[src/rtl/mux_serializer_ctrl.sv]
// Drives an 8:1 mux (D/S/EN) one select per clock, samples its Y output back into a
// serial stream and a loopback capture word, and flags a launch/capture mismatch.
module mux_serializer_ctrl #(
    parameter bit          LSB_FIRST  = 1'b1,
    parameter int unsigned GAP_CYCLES = 0
) (
    input  logic       CLK,
    input  logic       RST_N,
    input  logic       START,
    input  logic [7:0] DIN,
    output logic       BUSY,
    output logic [7:0] D,
    output logic [2:0] S,
    output logic       EN,
    input  logic       Y,
    output logic       SOUT,
    output logic       SVALID,
    output logic       DONE,
    output logic [7:0] RXWORD,
    output logic       ERR
);

    localparam logic [2:0] FirstIdx = LSB_FIRST ? 3'd0 : 3'd7;
    localparam logic [2:0] LastIdx  = LSB_FIRST ? 3'd7 : 3'd0;
    // Counter is preloaded with GAP_CYCLES-1 so GAP lasts exactly GAP_CYCLES cycles.
    localparam logic [3:0] GapLoad  = (GAP_CYCLES == 0) ? 4'd0 : 4'(GAP_CYCLES - 1);

    typedef enum logic [1:0] {StIdle, StShift, StFinish, StGap} state_e;

    state_e     state;
    logic [3:0] gap_cnt;
    logic [7:0] rx_next;

    // Capture word with the current mux sample merged in, so ERR can see the last bit.
    always_comb begin
        rx_next    = RXWORD;
        rx_next[S] = Y;
    end

    always_ff @(posedge CLK or negedge RST_N) begin
        if (!RST_N) begin
            state   <= StIdle;
            gap_cnt <= 4'd0;
            D       <= 8'd0;
            S       <= 3'd0;
            EN      <= 1'b1;
            SOUT    <= 1'b0;
            SVALID  <= 1'b0;
            DONE    <= 1'b0;
            BUSY    <= 1'b0;
            RXWORD  <= 8'd0;
            ERR     <= 1'b0;
        end else begin
            unique case (state)
                StIdle: begin
                    EN     <= 1'b1;
                    SVALID <= 1'b0;
                    if (START) begin
                        D      <= DIN;
                        S      <= FirstIdx;
                        EN     <= 1'b0;
                        BUSY   <= 1'b1;
                        RXWORD <= 8'd0;
                        ERR    <= 1'b0;
                        state  <= StShift;
                    end
                end
                StShift: begin
                    SOUT   <= Y;
                    SVALID <= 1'b1;
                    RXWORD <= rx_next;
                    if (S == LastIdx) begin
                        EN    <= 1'b1;
                        DONE  <= 1'b1;
                        ERR   <= (rx_next != D);
                        state <= StFinish;
                    end else if (LSB_FIRST) begin
                        S <= S + 3'd1;
                    end else begin
                        S <= S - 3'd1;
                    end
                end
                StFinish: begin
                    DONE   <= 1'b0;
                    SVALID <= 1'b0;
                    if (GAP_CYCLES == 0) begin
                        BUSY  <= 1'b0;
                        state <= StIdle;
                    end else begin
                        gap_cnt <= GapLoad;
                        state   <= StGap;
                    end
                end
                StGap: begin
                    EN <= 1'b1;
                    if (gap_cnt == 4'd0) begin
                        BUSY  <= 1'b0;
                        state <= StIdle;
                    end else begin
                        gap_cnt <= gap_cnt - 4'd1;
                    end
                end
                default: state <= StIdle;
            endcase
        end
    end

endmodule

[config.mk]
export PLATFORM = asap7
export DESIGN_NAME = mux_serializer_ctrl
export DESIGN_NICKNAME = d
export VERILOG_FILES = /design/src/rtl/mux_serializer_ctrl.sv
export SDC_FILE = /design/constraint.sdc
export NUM_CORES = 1
export LEC_CHECK = 0
export ABC_CLOCK_PERIOD_IN_PS = 200
export BUFFER_PORTS_ARGS = -buffer_cell BUFx4_ASAP7_75t_R
export CORE_UTILIZATION = 51
export CORNER = BC
export DETAILED_ROUTE_END_ITERATION = 10
export PLACE_DENSITY_LB_ADDON = 0.3
export SYNTH_ARGS = -nofsm -noshare
export SYNTH_HDL_FRONTEND = slang
export SYNTH_SLANG_ARGS = --single-unit
[constraint.sdc]
# times in ps, capacitances in fF
create_clock -name CLK -period 200 [get_ports CLK]
set_input_delay 10 -clock CLK [delete_from_list [all_inputs] [get_ports CLK]]
set_output_delay 10 -clock CLK [all_outputs]
set_load 1 [all_outputs]
==> flow_metrics.tcl <==
set metrics [dict create \
    r2r_slack_ps -5 \
    synthesis.instances 191 \
    regArea_um2 11.75 \
    dpl.hpwl_um 384.9 \
    avgSynthCellArea_um2 0.1369 \
    period_share 1.024 \
    grt.total_usage 0.08399 \
    path_max_fanout 5 \
    coreArea_um2 50.04 \
    vias 2227 \
    dieArea_um2 83.89 \
    worst_slew_pin_slew_ps 108.2 \
    grt_pass1_wl_um 917 \
    drcViolationCount 0 \
    drive_above_1_share 0.3805 \
    finalNonFillerCells 349 \
    cts_tree "done" \
    wl_m2_um 201 \
    fin_nets 308 \
    viasPerCell 6.381 \
    grt_setup_unrepaired "true" \
    antenna_left 0 \
    hold_viol_final 0 \
    start_kind "flop" \
    row_count 26 \
    violations "setup timing" \
    status "finished, violations left" \
    syn_area_um2 26.14 \
    diodes 0 \
    grt_pass1_vias 2013 \
    finish.instance_area_um2 36.28 \
    dp_cells 312 \
    end_kind "flop" \
    cts-buffers-inserted 5 \
    wl_m3_um 283 \
    ys_types 28 \
    gp_congestion 0.5445 \
    synth_seq_cells 31 \
    min_from "Y" \
    dr_wl_m4_um 60 \
    drt_pass1_iterations 4 \
    reg2reg_depth 7 \
    crit_type "flop to flop" \
    fin_ws_ps -4.751 \
    crit_chain "BUFx6f, AND2x2, AO32x1, OA21x2, OR3x1, OR5x1, AO32x1" \
    fillerInstances 255 \
    start_util 0.5224 \
    ir_drop_mv 9.319 \
    clockBufferDepth 2 \
    clkLatencyLatePin_ps 38 \
    wl_per_cell_um 1.619 \
    yosysSeqAreaShare 0.4495 \
    min_to "RXWORD[0]" \
    crit_start "S[2]" \
    crit_family "simple AND/OR/NAND/NOR gates" \
    required_ps 234 \
    critPathBufInv 1 \
    critPathArrivalTime_ps 239 \
    grt_start_max_net_pins 32 \
    max_slew_margin 0.6618 \
    initialDrtViolationCount 30 \
    dieHeight_um 9.159 \
    grt_overflow 0 \
    hold_class "primary input to flop" \
    cts_root_buf "BUFx2" \
    cts_sinks 31 \
    area_growth_syn_to_layout_pct 38.76 \
    io_buffer_count 36 \
    setup_viol 1 \
    p_leak_nw 18.95 \
    power.total_mw 1.590 \
    multi_input_area_um2 12.17 \
    max_cap_viol_count 0 \
    maxSlewViolCount 0 \
    ioPinCount 37 \
    die_w_um 9.159 \
    clk_pin_slew_ps 23 \
    reg2reg_from "S[2]" \
    slowest_delay_ps 51 \
    htree_levels 2 \
    whs_path_depth 2 \
    slowest_stage "DFFASRHQNx1" \
    reg2reg_to "ERR" \
    wirelength_um 565 \
    yosysWarnings 1 \
    placed_area_um2 33.11 \
    period_needed_ps 204.8 \
    fmax_mhz 4884 \
    setup-tns-final_ps -4.751 \
    timing.critical_path.mode_cell "AO32x1" \
    p_per_area_nw_per_um2 43840 \
    skew_ps 3.140 \
]
==> worst reg2reg max path: stages (launching register included) <==
cell and delay, ps:
DFFASRHQNx1 51, BUFx6f 19, AND2x2 19, AO32x1 24, OA21x2 17, OR3x1 21, OR5x1 28, AO32x1 22
==> worst max path at each step <==
stage / endpoint / slack, ps / depth (start not counted)
5_1_grt: ERR / -8 / 7
4_1_cts: ERR / -3 / 7
3_3_place_gp: ERR / 2 / 7
6_report: ERR / -5 / 7
2_1_floorplan: ERR / -3 / 6
3_5_place_dp: ERR / -2 / 7
==> power by group <==
group,switching [mW],internal (mW),leakage (nW)
Clock,0.0845,0.0815,0.587
Combinational,0.433,0.568,14.9
Sequential,0.0874,0.336,3.46
==> metal layers <==
layer / part of all wire / global-route usage / up-vias
M6: 0 / 0 / 0
M1: - / - / 834
M3: 0.50 / 0.1707 / 163
M5: 0.034 / 0.02703 / 0
M2: 0.36 / 0.1846 / 1202
M7: 0 / 0 / -
M4: 0.11 / 0.02634 / 28
==> area by class of cell <==
type / count / share of cell area
multi-input combinational: 120 / 0.3356
sequential: 31 / 0.3240
timing repair buffer: 77 / 0.2010
tap: 52 / 0.04180
inverter: 30 / 0.03818
tie: 31 / 0.03738
clock buffer: 7 / 0.01969
clock inverter: 1 / 0.002412
==> state kept, by name, indices dropped and copies added (netlist names) <==
| signal | count |
|---|---|
| BUSY | 1 |
| D | 8 |
| DONE | 1 |
| EN | 1 |
| ERR | 1 |
| RXWORD | 8 |
| S | 3 |
| SOUT | 1 |
| SVALID | 1 |
| gap_cnt | 4 |
| state | 2 |
==> cell families (layout without fill, tap and decap cells) <==
| logic type | count (synthesis) | in the layout | share of synthesized area |
|---|---|---|---|
| AND/OR/NAND/NOR | 62 | 62 | 0.2192 |
| AO/OA/AOI/OAI | 51 | 51 | 0.2036 |
| buffers and inverters | 39 | 115 | 0.08310 |
| flip-flops | 31 | 31 | 0.4495 |
| XOR/XNOR | 7 | 7 | 0.04294 |
| other | 1 | 31 | 0.001673 |
==> Yosys cell counts <==
cell	n	share of area
INVx2	3	0.0067
INVx1	27	0.045
AO32x1	10	0.045
AND2x2	5	0.017
XOR2x2	3	0.018
BUFx3	1	0.0033
NOR3x1	1	0.0061
OA21x2	5	0.020
AOI21x1	5	0.022
AND3x1	13	0.044
NAND2x1	7	0.023
DFFASRHQNx1	31	0.45
TIEHIx1	1	0.0017
OR5x1	2	0.0089
OAI21x1	1	0.0045
AOI211x1	1	0.0067
NOR2x2	1	0.0056
BUFx6f	2	0.011
BUFx2	6	0.017
AO21x1	23	0.077
AND4x1	4	0.016
OA211x2	4	0.018
OR2x2	1	0.0033
XNOR2x2	4	0.025
OR3x1	11	0.037
AND5x1	2	0.0089
NOR2x1	15	0.050
OA22x2	2	0.011
==> metrics by stage <==
step	utilization	hold WS (ps)	worst slack [ps]
after floorplan	-	-15.79	-2.967
after global placement	0.6617	21.24	1.716
after detailed placement	0.6617	21.70	-2.166
after CTS	0.7156	0.6300	-2.849
after global routing	0.7249	0.7473	-8.327
final	0.7249	1.215	-4.751
==> layout by cell type, fill, tap and decap left out, drive strengths merged <==
cell type / synthesis / final
TIEHI: 1 / 31
XOR2: 3 / 3
OR5: 2 / 2
AND5: 2 / 2
OA21: 5 / 5
AOI211: 1 / 1
AND3: 13 / 13
AO21: 23 / 23
AOI21: 5 / 5
OR3: 11 / 11
AND4: 4 / 4
OR2: 1 / 1
NOR3: 1 / 1
OA22: 2 / 2
NOR2: 16 / 16
BUF: 9 / 84
OAI21: 1 / 1
OA211: 4 / 4
AND2: 5 / 5
AO32: 10 / 10
NAND2: 7 / 7
INV: 30 / 31
DFFASRHQN: 31 / 31
XNOR2: 4 / 4
==> timing repair <==
action	4_1_cts	5_1_grt
endpoints found under the hold margin	39	0
gates resized for setup	3	3
setup buffers	6	4
pin swaps	4	3
hold buffers	18	0
setup endpoints to repair	1	1
gates cloned	0	1
No activity file was read; power rests on OpenSTA's default activity.
